[src/rtl/dmem_arbiter.sv]
`default_nettype none
// ----------------------------------------------------------------------------
// dmem_arbiter : round-robin two-port sequencer for a single-port data memory
// Rev 1.0
// ----------------------------------------------------------------------------
module dmem_arbiter #(
  parameter int ADDRESS_WIDTH = 16,
  parameter int DATA_WIDTH    = 32
) (
  input  logic                     Clk,
  input  logic                     Reset,
  input  logic                     AReq,
  input  logic                     AWe,
  input  logic [ADDRESS_WIDTH-1:0] AAddr,
  input  logic [DATA_WIDTH-1:0]    AWData,
  output logic                     AAck,
  output logic [DATA_WIDTH-1:0]    ARData,
  input  logic                     BReq,
  input  logic                     BWe,
  input  logic [ADDRESS_WIDTH-1:0] BAddr,
  input  logic [DATA_WIDTH-1:0]    BWData,
  output logic                     BAck,
  output logic [DATA_WIDTH-1:0]    BRData,
  output logic [ADDRESS_WIDTH-1:0] MemAddress,
  output logic [DATA_WIDTH-1:0]    MemWriteData,
  output logic                     MemWrite,
  input  logic [DATA_WIDTH-1:0]    MemData,
  output logic                     Busy
);

  typedef enum logic [1:0] {
    IDLE   = 2'd0,
    ACCESS = 2'd1,
    RESP   = 2'd2
  } state_t;

  state_t                   state_q;
  logic                     ptr_q;    // 0: A wins a tie, 1: B wins a tie
  logic                     owner_q;  // 0: A, 1: B
  logic                     we_q;
  logic                     mem_write_q;
  logic                     a_ack_q;
  logic                     b_ack_q;
  logic                     busy_q;
  logic [ADDRESS_WIDTH-1:0] mem_addr_q;
  logic [DATA_WIDTH-1:0]    mem_wdata_q;
  logic [DATA_WIDTH-1:0]    a_rdata_q;
  logic [DATA_WIDTH-1:0]    b_rdata_q;

  logic                     launch_d;
  logic                     grant_b_d;
  logic                     sel_we_d;
  logic [ADDRESS_WIDTH-1:0] sel_addr_d;
  logic [DATA_WIDTH-1:0]    sel_wdata_d;

  // In RESP only the non-owner may launch, so the owner cannot win twice in a row.
  always_comb begin
    launch_d  = 1'b0;
    grant_b_d = 1'b0;
    case (state_q)
      IDLE: begin
        launch_d  = AReq | BReq;
        grant_b_d = (AReq & BReq) ? ptr_q : BReq;
      end
      RESP: begin
        launch_d  = owner_q ? AReq : BReq;
        grant_b_d = ~owner_q;
      end
      default: ;
    endcase
    sel_we_d    = grant_b_d ? BWe    : AWe;
    sel_addr_d  = grant_b_d ? BAddr  : AAddr;
    sel_wdata_d = grant_b_d ? BWData : AWData;
  end

  always_ff @(posedge Clk) begin
    if (Reset) begin
      state_q     <= IDLE;
      ptr_q       <= 1'b0;
      owner_q     <= 1'b0;
      we_q        <= 1'b0;
      mem_write_q <= 1'b0;
      a_ack_q     <= 1'b0;
      b_ack_q     <= 1'b0;
      busy_q      <= 1'b0;
      mem_addr_q  <= '0;
      mem_wdata_q <= '0;
      a_rdata_q   <= '0;
      b_rdata_q   <= '0;
    end else begin
      a_ack_q     <= 1'b0;
      b_ack_q     <= 1'b0;
      mem_write_q <= 1'b0;
      case (state_q)
        ACCESS: begin
          if (!we_q) begin
            if (owner_q) b_rdata_q <= MemData;
            else         a_rdata_q <= MemData;
          end
          a_ack_q <= ~owner_q;
          b_ack_q <= owner_q;
          state_q <= RESP;
          busy_q  <= 1'b1;
        end
        default: begin
          // IDLE, RESP and the unused encoding share the launch decision.
          if (launch_d) begin
            owner_q     <= grant_b_d;
            ptr_q       <= ~grant_b_d;
            we_q        <= sel_we_d;
            mem_write_q <= sel_we_d;
            mem_addr_q  <= sel_addr_d;
            mem_wdata_q <= sel_wdata_d;
            state_q     <= ACCESS;
            busy_q      <= 1'b1;
          end else begin
            state_q <= IDLE;
            busy_q  <= 1'b0;
          end
        end
      endcase
    end
  end

  assign AAck         = a_ack_q;
  assign BAck         = b_ack_q;
  assign ARData       = a_rdata_q;
  assign BRData       = b_rdata_q;
  assign MemAddress   = mem_addr_q;
  assign MemWriteData = mem_wdata_q;
  // Reset blocks the strobe immediately so an aborted write never lands.
  assign MemWrite     = mem_write_q & ~Reset;
  assign Busy         = busy_q;

endmodule
`default_nettype wire
[config.mk]
export PLATFORM = asap7
export DESIGN_NAME = dmem_arbiter
export DESIGN_NICKNAME = d
export VERILOG_FILES = /design/src/rtl/dmem_arbiter.sv
export SDC_FILE = /design/constraint.sdc
export NUM_CORES = 1
export LEC_CHECK = 0
export BUFFER_PORTS_ARGS = -buffer_cell BUFx4_ASAP7_75t_R
export CAP_MARGIN = 20
export CORE_MARGIN = 2
export CORE_UTILIZATION = 45
export CORNER = TC
export CTS_BUF_LIST = BUFx16f_ASAP7_75t_R
export DETAILED_ROUTE_END_ITERATION = 10
export PLACE_DENSITY = 0.78
export RECOVER_POWER = 50
export SLEW_MARGIN = 20
export SYNTH_ARGS = -nofsm -noshare
export SYNTH_HDL_FRONTEND = slang
export SYNTH_SLANG_ARGS = --single-unit
[constraint.sdc]
# times in ps, capacitances in fF
create_clock -name Clk -period 250 [get_ports Clk]
set_input_delay 50 -clock Clk [delete_from_list [all_inputs] [get_ports Clk]]
set_output_delay 50 -clock Clk [all_outputs]
set_load 2 [all_outputs]
== After elaboration in Yosys (flattened, before gate mapping) ==
Index checks and enable logic that the tools add are counted.
Storage, ports and cells
  input bits: 134
  register bits: 121
  output and inout port bits: 116
  logic and storage cells: 42
Operators by class
  equality and inequality tests: 2
  bitwise gates (word level): 9
  multiplexer cells: 11
  reductions and logical operators: 7
Operators with widths (count)
  32-bit two-way mux: 1
  16-bit two-way mux: 1
  1-bit two-way mux: 6
  1-bit NOT: 6
  3-bit AND reduction: 2
  1-bit one-hot mux with 2 select lines: 2
  2-bit OR reduction: 2
  3-bit OR reduction: 1
  1-bit bitwise AND: 2
  2-bit by 1-bit == test with 1-bit output, second input constant: 1
  2-bit == test, second input constant: 1
  2-bit zero test: 1
  2-bit two-way mux: 1
  2-bit AND reduction: 1
  1-bit bitwise OR: 1

== Depth between registers and ports, before layout ==
Gate-level depths: netlist of run 1.
  depth in word-level cells: 4
  depth in mapped cells: 8
  depth with buffers taken out: 5

== Worst setup path after synthesis of run 1 ==
Ideal clock, no wire load.
  path kind: reg-to-reg
  from: register owner_q
  to: register mem_addr_q[0], in the netlist MemAddress[0]
  arrival: 227.1 ps
  clock period less this slack: 247.2 ps
  data required time: 229.9 ps
  stages on the path, launching flop included: 9
  path buffers: 3
  setup time: 20.1 ps
  setup slack: 2.8 ps
  cell sequence: DFFHQNx1 > BUFx6f > OR3x1 > AND2x2 > OAI21x1 > BUFx6f > BUFx6f > AO21x1 > OA211x2
On the way
  cells in the longest elaborated chain, start to end: 3
  elaborated cells on any way between the ends: 6
  classes of those cells: 4 x mux; 1 x bitwise; 1 x reduce/logical
RTL lines
  start: declaration: line 39  | logic owner_q;
  start signal: assignment: line 108  | owner_q <= grant_b_d;
  1-bit two-way mux / 1-bit NOT (equally long branches)
  1-bit one-hot mux with 2 select lines: line 60  | case (state_q)
  2-bit AND reduction (no line) / 16-bit two-way mux (equally long branches)
  end signal: assignment: line 112  | mem_addr_q <= sel_addr_d;
  end: declaration: line 45  | logic [ADDRESS_WIDTH-1:0] mem_addr_q;
Parallel ways exist; a longest one is shown, timed or not.
A chain may end at the register's enable or synchronous reset.

== Worst setup path after layout of run 1 ==
  from: register state_q[1]
  to: register mem_addr_q[6], in the netlist MemAddress[6]
On the way
  cells in the longest elaborated chain, start to end: 3
  elaborated cells on any way between the ends: 8
  classes of those cells: 2 x eq/ne; 3 x mux; 1 x bitwise; 2 x reduce/logical
RTL lines
  start: declaration: line 37  | state_t state_q;
  start signal: assignment: line 78  | state_q <= IDLE;
  start signal: assignment: line 102  | state_q <= RESP;
  start signal: assignment: line 114  | state_q <= ACCESS;
  2-bit == test (tied with other cells): line 60
  1-bit one-hot mux with 2 select lines / 1-bit NOT (equally long branches)
  16-bit two-way mux / 2-bit AND reduction (equally long branches)
Parallel ways exist; a longest one is shown, timed or not.

==> results.py, run 1 <==
metrics = {
    "floorplanning": {
        "core_um2": 171,
        "die_area_um2": 300,
        "fp.dieH_um": 17.3,
        "rows": 48,
        "io_pins": 250,
        "dieWidth_um": 17.3,
        "start_util_pct": 46.5,
    },
    "detailed_routing": {
        "wl_m3_um": 1000,
        "vias_per_cell": 6.64,
        "drtIter0Drc": 157,
        "num_vias": 6595,
        "ant_nets": 0,
        "route.layer.m2.wl_um": 749,
        "wl_um": 2300,
        "route.m4.wl_um": 382,
        "drc": 0,
        "dr.pass1.iters": 4,
        "detail_route.wl_per_cell_um": 2.31,
    },
    "global_route": {
        "grt_max_degree": 65,
        "grt_pass1_wl_um": 3470,
        "grtUsageTotal_pct": 9.03,
        "grt_pass1_vias": 6528,
        "grt_remaining_overflow": 0,
    },
    "power_and_ir_drop": {
        "worst_ir_drop_vdd_mv": 6.73,
        "pwr-share-comb_pct": 23.6,
        "clkPwrFrac_pct": 41.2,
        "switchingPower_uw": 482,
        "cell_internal_pwr_uw": 1450,
        "seq_power_share_pct": 35.2,
        "p_leak_uw": 0.118,
        "powerDensity_nw_per_um2": 17000,
        "sw_frac_of_total_pct": 25.0,
    },
    "setup_path": {
        "reg2regPathDepth": 7,
        "startpoint": "state_q[1]",
        "worstPathRequired_ps": 299,
        "path_max_fanout": 17,
        "worstReg2RegEnd": "MemAddress[6]",
        "cp.arrival_ps": 298,
        "reg2reg_slack_ps": 1,
        "cp-start-kind": "flip-flop",
        "worst_setup_path_end_kind": "flip-flop",
        "crit_type": "flip-flop to flip-flop",
        "endpoint": "MemAddress[6]",
        "rr_startpoint": "state_q[1]",
    },
    "layout": {
        "final_util_pct": 66.4,
        "num-nets-final": 1019,
        "diodes": 0,
        "final_area_um2": 114,
        "syn_to_final_growth_pct": 42.7,
        "nFillCells": 899,
        "layout-drive-gt1-share_pct": 53.8,
        "instances_no_fill": 993,
    },
    "yosys": {
        "ys_seq_elements": 121,
        "yosysWarnings": 1,
        "syn_inst": 641,
        "syn_area_um2": 79.8,
        "avgSynthCellArea_um2": 0.124,
        "seq_area_frac_synth_pct": 44.2,
        "synthDistinctLibCells": 21,
        "synth_nets": 775,
    },
    "place": {
        "dp.cells": 955,
        "gp_congestion": 0.560,
        "portBuffers": 249,
        "placed_area_um2": 106,
        "dp_hpwl_um": 1760,
    },
    "sta": {
        "rsz0062_at_grt": "yes",
        "hold_viol": 0,
        "finalSetupViolations": 0,
        "finalMaxSlewViolations": 0,
        "max_slew_margin_pct": 71.5,
        "fin_crit_ps": 249,
        "fin_tns_setup_ps": 0,
        "fmax_ghz": 4.02,
        "worst_pin_slew_ps": 91.3,
        "worst_hold_slack_ps": 13.7,
        "fin_crit_sh_pct": 99.6,
        "final.setup_skew_ps": 4.85,
    },
    "clock_tree": {
        "cts_sinks": 121,
        "cts.hold.buffers_added": 0,
        "clock_latency_ps": 58,
        "htreeDepth": 4,
        "cts.clk_slew.worst_paths_ps": 11,
        "cts_buffers": 17,
        "cts_buffer_depth": 2,
        "cts-root-buf": "BUFx16f",
        "cts_tree": "done",
    },
    "min_path": {
        "hold_path.class": "input pin to flip-flop",
    },
    "run_status": {
        "outcome": "complete, no violations",
    },
    "job": {
        "drv_cap": 0,
    },
}
[synth_stat cells, drive strengths merged]
master  instances  share of area, %
AO21          112                12
OR3             1              0.11
OA211         113                17
AND2           55               6.1
OR2             2              0.22
BUF            54               6.6
INV           118               6.5
OAI21           1              0.15
NAND2          55               6.0
OAI22           1              0.18
DFFHQN        121                44
AO22            1              0.16
NOR2            2              0.22
AND3            3              0.33
OA21            1              0.13
AOI21           1              0.15
[power by group through the flow]
stage / clock network, uW / logic [uW] / registers, uW
floorplan: 0 / 286 / 690
global placement: 0 / 437 / 692
detailed placement: 0 / 442 / 693
CTS: 801 / 444 / 680
global route: 819 / 476 / 682
finish: 796 / 455 / 680
[cells in the final DEF, fill, tap and decap left out, types with 2 or more instances in the layout]
cell	n
AND2x2	54
AND3x1	2
AO21x1	112
BUFx10	4
BUFx12f	2
BUFx16f	19
BUFx3	10
BUFx4	249
BUFx6f	13
DFFHQNx1	121
INVx1	118
INVx2	9
INVx3	2
NAND2x1	54
NOR2x1	2
OA211x2	113
OR2x2	2
[registers in the layout, indices dropped and copies added (netlist names)]
name,flops
ARData,32
BRData,32
MemWriteData,32
MemAddress,16
state_q,2
AAck,1
BAck,1
Busy,1
mem_write_q,1
owner_q,1
ptr_q,1
we_q,1
[per-stage QoR]
stage | total power [uW] | setup WS, ps
6_report | 1930 | 1.05
5_1_grt | 1980 | -4.46
4_1_cts | 1930 | -1.70
3_5_place_dp | 1130 | -6.19
3_3_place_gp | 1130 | -5.08
2_1_floorplan | 976 | 2.77
[cells by family after synthesis]
group	count (synthesis)	share of synthesized area [%]
AOI/OAI and AO/OA	230	29.6
buffers and inverters	172	13.2
DFF	121	44.2
and+or+nand+nor	118	13.0
[layer usage]
metal,share of wire (%),track usage [%]
M4,17,7.45
M3,44,16.6
M2,33,16.5
M7,0,0
M6,0,0
M5,7.2,4.28
[worst min path at each step]
stage                      from       to  depth (start not counted)
after floorplan           Reset  owner_q                          1
after global placement    ptr_q    ptr_q                          2
after detailed placement  ptr_q    ptr_q                          2
after CTS                 Reset  owner_q                          2
after global routing      Reset  owner_q                          2
final                     Reset  owner_q                          2
[cell type report]
cell class	instances	area [um2]	share of cell area, %
timing repair buffer	279	29.6	26.1
tap	96	2.80	2.46
clock inverter	12	0.700	0.615
clock buffer	19	6.09	5.36
sequential	121	35.3	31.0
inverter	118	5.22	4.59
multi-input combinational	348	34.0	29.9
[repair_timing]
item	in CTS	in global routing
gates cloned	0	4
endpoints found under the setup margin	33	87
resized for setup	0	18
setup buffers	1	2
pin swaps	1	3
hold endpoints to repair	0	0
[critical path: stages, from the launching register on]
cell and delay, ps:
DFFHQNx1 68, OR3x1 35, AND2x2 21, OAI21x1 10, BUFx6f 24, BUFx6f 30
NAND2x1 12, OA211x2 36
Power figures use the tool's default switching activity.
==> inputs of run 2 (changes only) <==
--- a/config.mk
+++ b/config.mk
@@ -5,14 +5,15 @@
 export SDC_FILE = /design/constraint.sdc
 export NUM_CORES = 1
 export LEC_CHECK = 0
+export ABC_AREA = 1
 export BUFFER_PORTS_ARGS = -buffer_cell BUFx4_ASAP7_75t_R
 export CAP_MARGIN = 20
 export CORE_MARGIN = 2
-export CORE_UTILIZATION = 45
+export CORE_UTILIZATION = 47
 export CORNER = TC
 export CTS_BUF_LIST = BUFx16f_ASAP7_75t_R
 export DETAILED_ROUTE_END_ITERATION = 10
-export PLACE_DENSITY = 0.78
+export PLACE_DENSITY = 0.79
 export RECOVER_POWER = 50
 export SLEW_MARGIN = 20
 export SYNTH_ARGS = -nofsm -noshare
==> run 2 against run 1 <==
  * The flow now finishes with violations (negative setup slack)
  * Critical path type unchanged
  * Non-clock buffer count up 18
  * Die area grew 9.2%
  * Critical endpoint unchanged
  * First-iteration DRC count fell by 37%
==> results.py, run 2 <==
metrics = {
    "run_status": {
        "outcome": "finished, violations left",
        "violations": "negative setup slack",
    },
    "clock_tree": {
        "htreeDepth": 4,
        "cts.hold.buffers_added": 0,
        "cts_buffers": 17,
        "cts.clk_slew.worst_paths_ps": 12,
        "clock_latency_ps": 59,
        "cts_tree": "done",
        "cts-root-buf": "BUFx16f",
        "cts_sinks": 121,
        "cts_buffer_depth": 2,
    },
    "setup_path": {
        "cp-start-kind": "flip-flop",
        "worst_setup_path_end_kind": "flip-flop",
        "cp.arrival_ps": 293,
        "startpoint": "owner_q",
        "path_max_fanout": 5,
        "worstPathRequired_ps": 286,
        "worstReg2RegEnd": "MemAddress[6]",
        "crit_type": "flip-flop to flip-flop",
        "reg2reg_slack_ps": -7,
        "reg2regPathDepth": 9,
        "rr_startpoint": "owner_q",
        "endpoint": "MemAddress[6]",
    },
    "yosys": {
        "syn_area_um2": 93.3,
        "synthArstFlopShare_pct": 0,
        "synthDistinctLibCells": 17,
        "ys.flop_type": "DFFHQNx1",
        "yosys-top-cells-count": "219 x INVx1, 132 x AOI21x1, 121 x DFFHQNx1, 85 x NOR2x1, 82 x OAI21x1",
        "synth_nets": 930,
        "seq_area_frac_synth_pct": 37.8,
        "yosysWarnings": 1,
        "yosysMostFrequentCell": "INVx1",
        "synth.area.top_cells": "DFFHQNx1 38%, AOI21x1 16%, INVx1 10%",
        "ys_seq_elements": 121,
        "synth_area_leader_cell": "DFFHQNx1",
        "syn_inst": 796,
        "synth.top_cell.area_share_pct": 37.8,
        "avgSynthCellArea_um2": 0.117,
    },
    "power_and_ir_drop": {
        "p_total_uw": 2090,
        "powerDensity_nw_per_um2": 15600,
        "p_leak_uw": 0.131,
        "worst_ir_drop_vdd_mv": 7.05,
    },
    "detailed_routing": {
        "ant_nets": 0,
        "drc": 0,
        "drtIter0Drc": 99,
        "detail_route.wl_per_cell_um": 2.14,
        "dr.pass1.iters": 4,
        "num_vias": 7182,
        "wl_um": 2510,
        "vias_per_cell": 6.11,
    },
    "place": {
        "dp_hpwl_um": 1850,
        "gp_congestion": 0.562,
        "dp.cells": 1127,
        "pre_cts_ws_ps": -0.655,
        "portBuffers": 249,
        "placed_area_um2": 123,
    },
    "sta": {
        "max_slew_margin_pct": 41.9,
        "finalMaxSlewViolations": 0,
        "worst_pin_slew_ps": 186,
        "fin_crit_ps": 257,
        "final.setup_skew_ps": 5.21,
        "finalSetupViolations": 22,
        "rsz0062_at_grt": "yes",
        "timing.final.ws_setup_ps": -7.47,
        "fin_crit_sh_pct": 103,
        "fin_tns_setup_ps": -74.9,
        "fmax_ghz": 3.88,
        "hold_viol": 0,
    },
    "job": {
        "drv_cap": 0,
    },
    "global_route": {
        "gr-usage-m4_pct": 6.89,
        "grt_pass1_wl_um": 3680,
        "m3_usage_pct": 15.2,
        "grtUsagem2_pct": 18.4,
        "grt_max_degree": 49,
        "grtUsageTotal_pct": 8.95,
        "globalRoute.busiestLayer": "M2",
        "grt_remaining_overflow": 0,
        "grt_pass1_vias": 6794,
    },
    "floorplanning": {
        "rows": 51,
        "fp.dieH_um": 18.1,
        "io_pins": 250,
        "start_util_pct": 48.5,
        "die_area_um2": 327,
        "core_um2": 193,
        "dieWidth_um": 18.1,
    },
    "layout": {
        "num-nets-final": 1194,
        "layout-drive-gt1-share_pct": 33.0,
        "diodes": 0,
        "final_common_cell": "BUFx4",
        "syn_to_final_growth_pct": 44.0,
        "nFillCells": 978,
        "regArea_um2": 35.3,
        "multi_input_area_um2": 45.3,
        "instances_no_fill": 1175,
        "final_area_um2": 134,
        "layout_common_cells": "249 x BUFx4, 220 x INVx1, 132 x AOI21x1, 121 x DFFHQNx1, 82 x OAI21x1",
    },
    "min_path": {
        "hold_path.class": "input pin to flip-flop",
    },
}
-- run 2: power breakdown --
group	switching [uW]	internal [uW]
sequential	25.5	663
combinational	303	279
clock	307	517
-- run 2: area by class of cell --
class	instances	area share (%)
Clock inverter	14	1.04
Clock buffer	18	4.30
Sequential cell	121	26.3
Inverter	221	7.25
Timing Repair Buffer	297	25.2
Multi-Input combinational cell	402	33.7
Tap cell	102	2.21
-- run 2: worst max-delay path: stages (launching register included) --
cell	delay, ps
DFFHQNx1	66
INVx2	17
NAND2x1	11
AO21x2	28
NAND2x2	23
BUFx6f	25
BUFx12f	18
BUFx16f	19
OAI21x1	12
AOI21x1	12
-- run 2: timing repair --
action                     CTS  global route
setup buffers                4             5
gates cloned                 3             6
resized for setup           13            38
setup endpoints to repair   46            70
pin swaps                    0            18
-- run 2: per-stage QoR --
stage | hold slack (ps) | util (%)
final | 21.6 | 69.8
after global routing | 18.6 | 69.8
after CTS | 19.6 | 68.0
after detailed placement | 53.1 | 63.6
after global placement | 52.7 | 63.6
after floorplan | 51.4 | -
-- run 2: metal layers --
layer  part of all wire, %  wire [um]  vias up
M3                      42       1050      444
M1                       -          -     2937
M6                       0          0        0
M4                      15        372      145
M7                       0          0        -
M2                      36        908     3656
M5                     7.4        187        0
-- run 2: worst min-delay path by stage --
stage	startpoint	end	slack, ps	cells past startpoint
floorplan	BRData[22]	BRData[22]	51	1
global placement	BRData[9]	BRData[9]	53	1
detailed placement	BRData[26]	BRData[26]	53	1
CTS	MemData[29]	BRData[29]	20	3
global route	MemData[16]	BRData[16]	19	3
finish	MemData[18]	BRData[18]	22	3
-- run 2: cells by family after synthesis --
kind of cell,count (synthesis),synth area share [%]
AO/OA/AOI/OAI,250,33.1
buffers and inverters,273,14.7
flip-flops,121,37.8
AND/OR/NAND/NOR,152,14.4
==> inputs of run 3 (changes only) <==
--- a/config.mk
+++ b/config.mk
@@ -8,6 +8,7 @@
 export ABC_AREA = 1
 export BUFFER_PORTS_ARGS = -buffer_cell BUFx4_ASAP7_75t_R
 export CAP_MARGIN = 20
+export CORE_ASPECT_RATIO = 2
 export CORE_MARGIN = 2
 export CORE_UTILIZATION = 47
 export CORNER = TC
==> run 3 against run 2 <==
  * The run still ends with negative setup slack unresolved
  * Combinational power fell by 6.0%
  * Fmax rose by 1.9%
  * Core utilization fell by 1.2 points
  * Clock power rose by 9.0%
  * Routed wire length fell by 2.1%
==> results.py, run 3 (synthesized netlist as in run 2, its figures left out) <==
metrics = {
    "power_and_ir_drop": {
        "p_leak_uw": 0.127,
        "pwr-share-comb_pct": 25.6,
        "worst_ir_drop_vdd_mv": 7.31,
        "sw_frac_of_total_pct": 28.8,
        "powerDensity_nw_per_um2": 16000,
        "clkPwrFrac_pct": 42.1,
        "p_total_uw": 2130,
        "switchingPower_uw": 614,
        "cell_internal_pwr_uw": 1520,
        "seq_power_share_pct": 32.3,
    },
    "detailed_routing": {
        "num_vias": 7106,
        "drc": 0,
        "wl_um": 2460,
        "ant_nets": 0,
        "drtIter0Drc": 103,
        "vias_per_cell": 5.88,
        "dr.pass1.iters": 4,
        "detail_route.wl_per_cell_um": 2.04,
    },
    "layout": {
        "final_area_um2": 133,
        "diodes": 0,
        "syn_to_final_growth_pct": 43.0,
        "layout_common_cells": "249 x BUFx4, 217 x INVx1, 132 x AOI21x1, 121 x DFFHQNx1, 85 x NOR2x1",
        "layout-drive-gt1-share_pct": 33.1,
        "nFillCells": 1037,
        "num-nets-final": 1184,
        "final_common_cell": "BUFx4",
        "multi_input_area_um2": 45.7,
        "regArea_um2": 35.3,
    },
    "sta": {
        "rsz0062_at_grt": "yes",
        "max_slew_margin_pct": 55.1,
        "hold_viol": 0,
        "fmax_ghz": 3.96,
        "finalSetupViolations": 11,
        "worst_pin_slew_ps": 144,
        "final.setup_skew_ps": 5.49,
        "fin_crit_sh_pct": 101,
        "fin_crit_ps": 253,
        "finalMaxSlewViolations": 0,
        "timing.final.ws_setup_ps": -2.75,
    },
    "place": {
        "gp_congestion": 0.568,
        "portBuffers": 249,
        "pre_cts_ws_ps": 0.491,
        "placed_area_um2": 123,
        "dp_hpwl_um": 1960,
    },
    "setup_path": {
        "worstReg2RegEnd": "MemWriteData[20]",
        "cp-start-kind": "flip-flop",
        "crit_type": "flip-flop to flip-flop",
        "worst_setup_path_end_kind": "flip-flop",
        "reg2reg_slack_ps": -3,
        "rr_startpoint": "state_q[0]",
        "worstPathRequired_ps": 290,
        "cp.arrival_ps": 293,
        "path_max_fanout": 26,
        "reg2regPathDepth": 6,
    },
    "clock_tree": {
        "cts-root-buf": "BUFx16f",
        "cts_sinks": 121,
        "htreeDepth": 4,
        "cts.hold.buffers_added": 0,
        "clock_latency_ps": 59,
        "cts_buffers": 17,
        "cts.clk_slew.worst_paths_ps": 11,
        "cts_buffer_depth": 2,
        "cts_tree": "done",
    },
    "min_path": {
        "hold_depth": 3,
        "hold_path.class": "input pin to flip-flop",
        "min_delay_worst_endpoint": "BRData[11]",
        "hp-start": "MemData[11]",
    },
    "floorplanning": {
        "core_um2": 195,
        "start_util_pct": 47.9,
        "io_pins": 250,
        "fp.dieH_um": 23.9,
        "rows": 73,
        "dieWidth_um": 14.0,
        "die_area_um2": 334,
    },
    "run_status": {
        "outcome": "finished, violations left",
        "violations": "negative setup slack",
    },
    "global_route": {
        "grt_remaining_overflow": 0,
        "grtUsageTotal_pct": 8.90,
        "grt_pass1_wl_um": 3720,
        "grt_pass1_vias": 7030,
        "grt_max_degree": 40,
    },
    "job": {
        "drv_cap": 0,
    },
}
run 3: cell types whose count changed in the layout (fill, tap and decap cells not counted), sizes merged:
cell / delta
BUF: -6
CKINVDC: -1
INV: -4
run 3: layout make-up:
| type | count | share of cell area [%] |
|---|---|---|
| multi-input cells | 402 | 34.2 |
| clock inverters | 9 | 0.448 |
| flip-flops and latches | 121 | 26.4 |
| inverters | 221 | 7.30 |
| well taps | 146 | 3.19 |
| repair buffers | 287 | 23.1 |
| clock buffers | 22 | 5.29 |
run 3: how the worst max path moves through the flow:
stage	startpoint	end	slack, ps	depth (start not counted)
detailed placement	state_q[0]	MemWriteData[10]	0.5	7
floorplan	state_q[0]	MemAddress[12]	-4	8
global placement	state_q[1]	MemWriteData[20]	4	7
finish	state_q[0]	MemWriteData[20]	-3	6
global route	state_q[0]	MemWriteData[22]	-10	7
CTS	owner_q	MemAddress[3]	0.4	8
run 3: repair_timing:
item | CTS | global route
pin swaps | 2 | 6
resized for setup | 4 | 43
gates cloned | 0 | 3
setup buffers | 1 | 5
endpoints found under the hold margin | 0 | 0
setup endpoints to repair | 14 | 67
run 3: layer usage:
metal  track usage, %  up-vias  routed length (um)
M7                  0        -                   0
M6                  0        0                   0
M5               5.54        2                 250
M4               6.31      159                 308
M3               17.3      403                1150
M2               14.9     3625                 753
M1                  -     2917                   -
run 3: power by group through the flow:
stage / Sequential [uW] / Clock [uW] / Combinational (uW)
after global placement: 702 / 0 / 514
after floorplan: 699 / 0 / 324
after detailed placement: 702 / 0 / 516
after CTS: 689 / 905 / 521
after global routing: 691 / 925 / 575
final: 689 / 898 / 547
run 3: critical path, cell delays in order, from the launching register on:
cell and delay, ps:
DFFHQNx1 68, NAND2x1 20, AO21x2 34, NAND2x2 24, BUFx12f 28, OAI21x1 23
AOI21x1 15
run 3: stage by stage:
| stage | hold WS [ps] | cells | utilization (%) | setup TNS (ps) |
|---|---|---|---|---|
| after global routing | 18.2 | 1208 | 68.5 | -125 |
| after global placement | 52.7 | 1169 | 63.0 | 0 |
| after detailed placement | 53.1 | 1169 | 63.0 | 0 |
| after CTS | 16.3 | 1201 | 67.1 | 0 |
| after floorplan | 51.4 | 796 | - | -81.8 |
| final | 18.9 | 1208 | 68.5 | -23.4 |
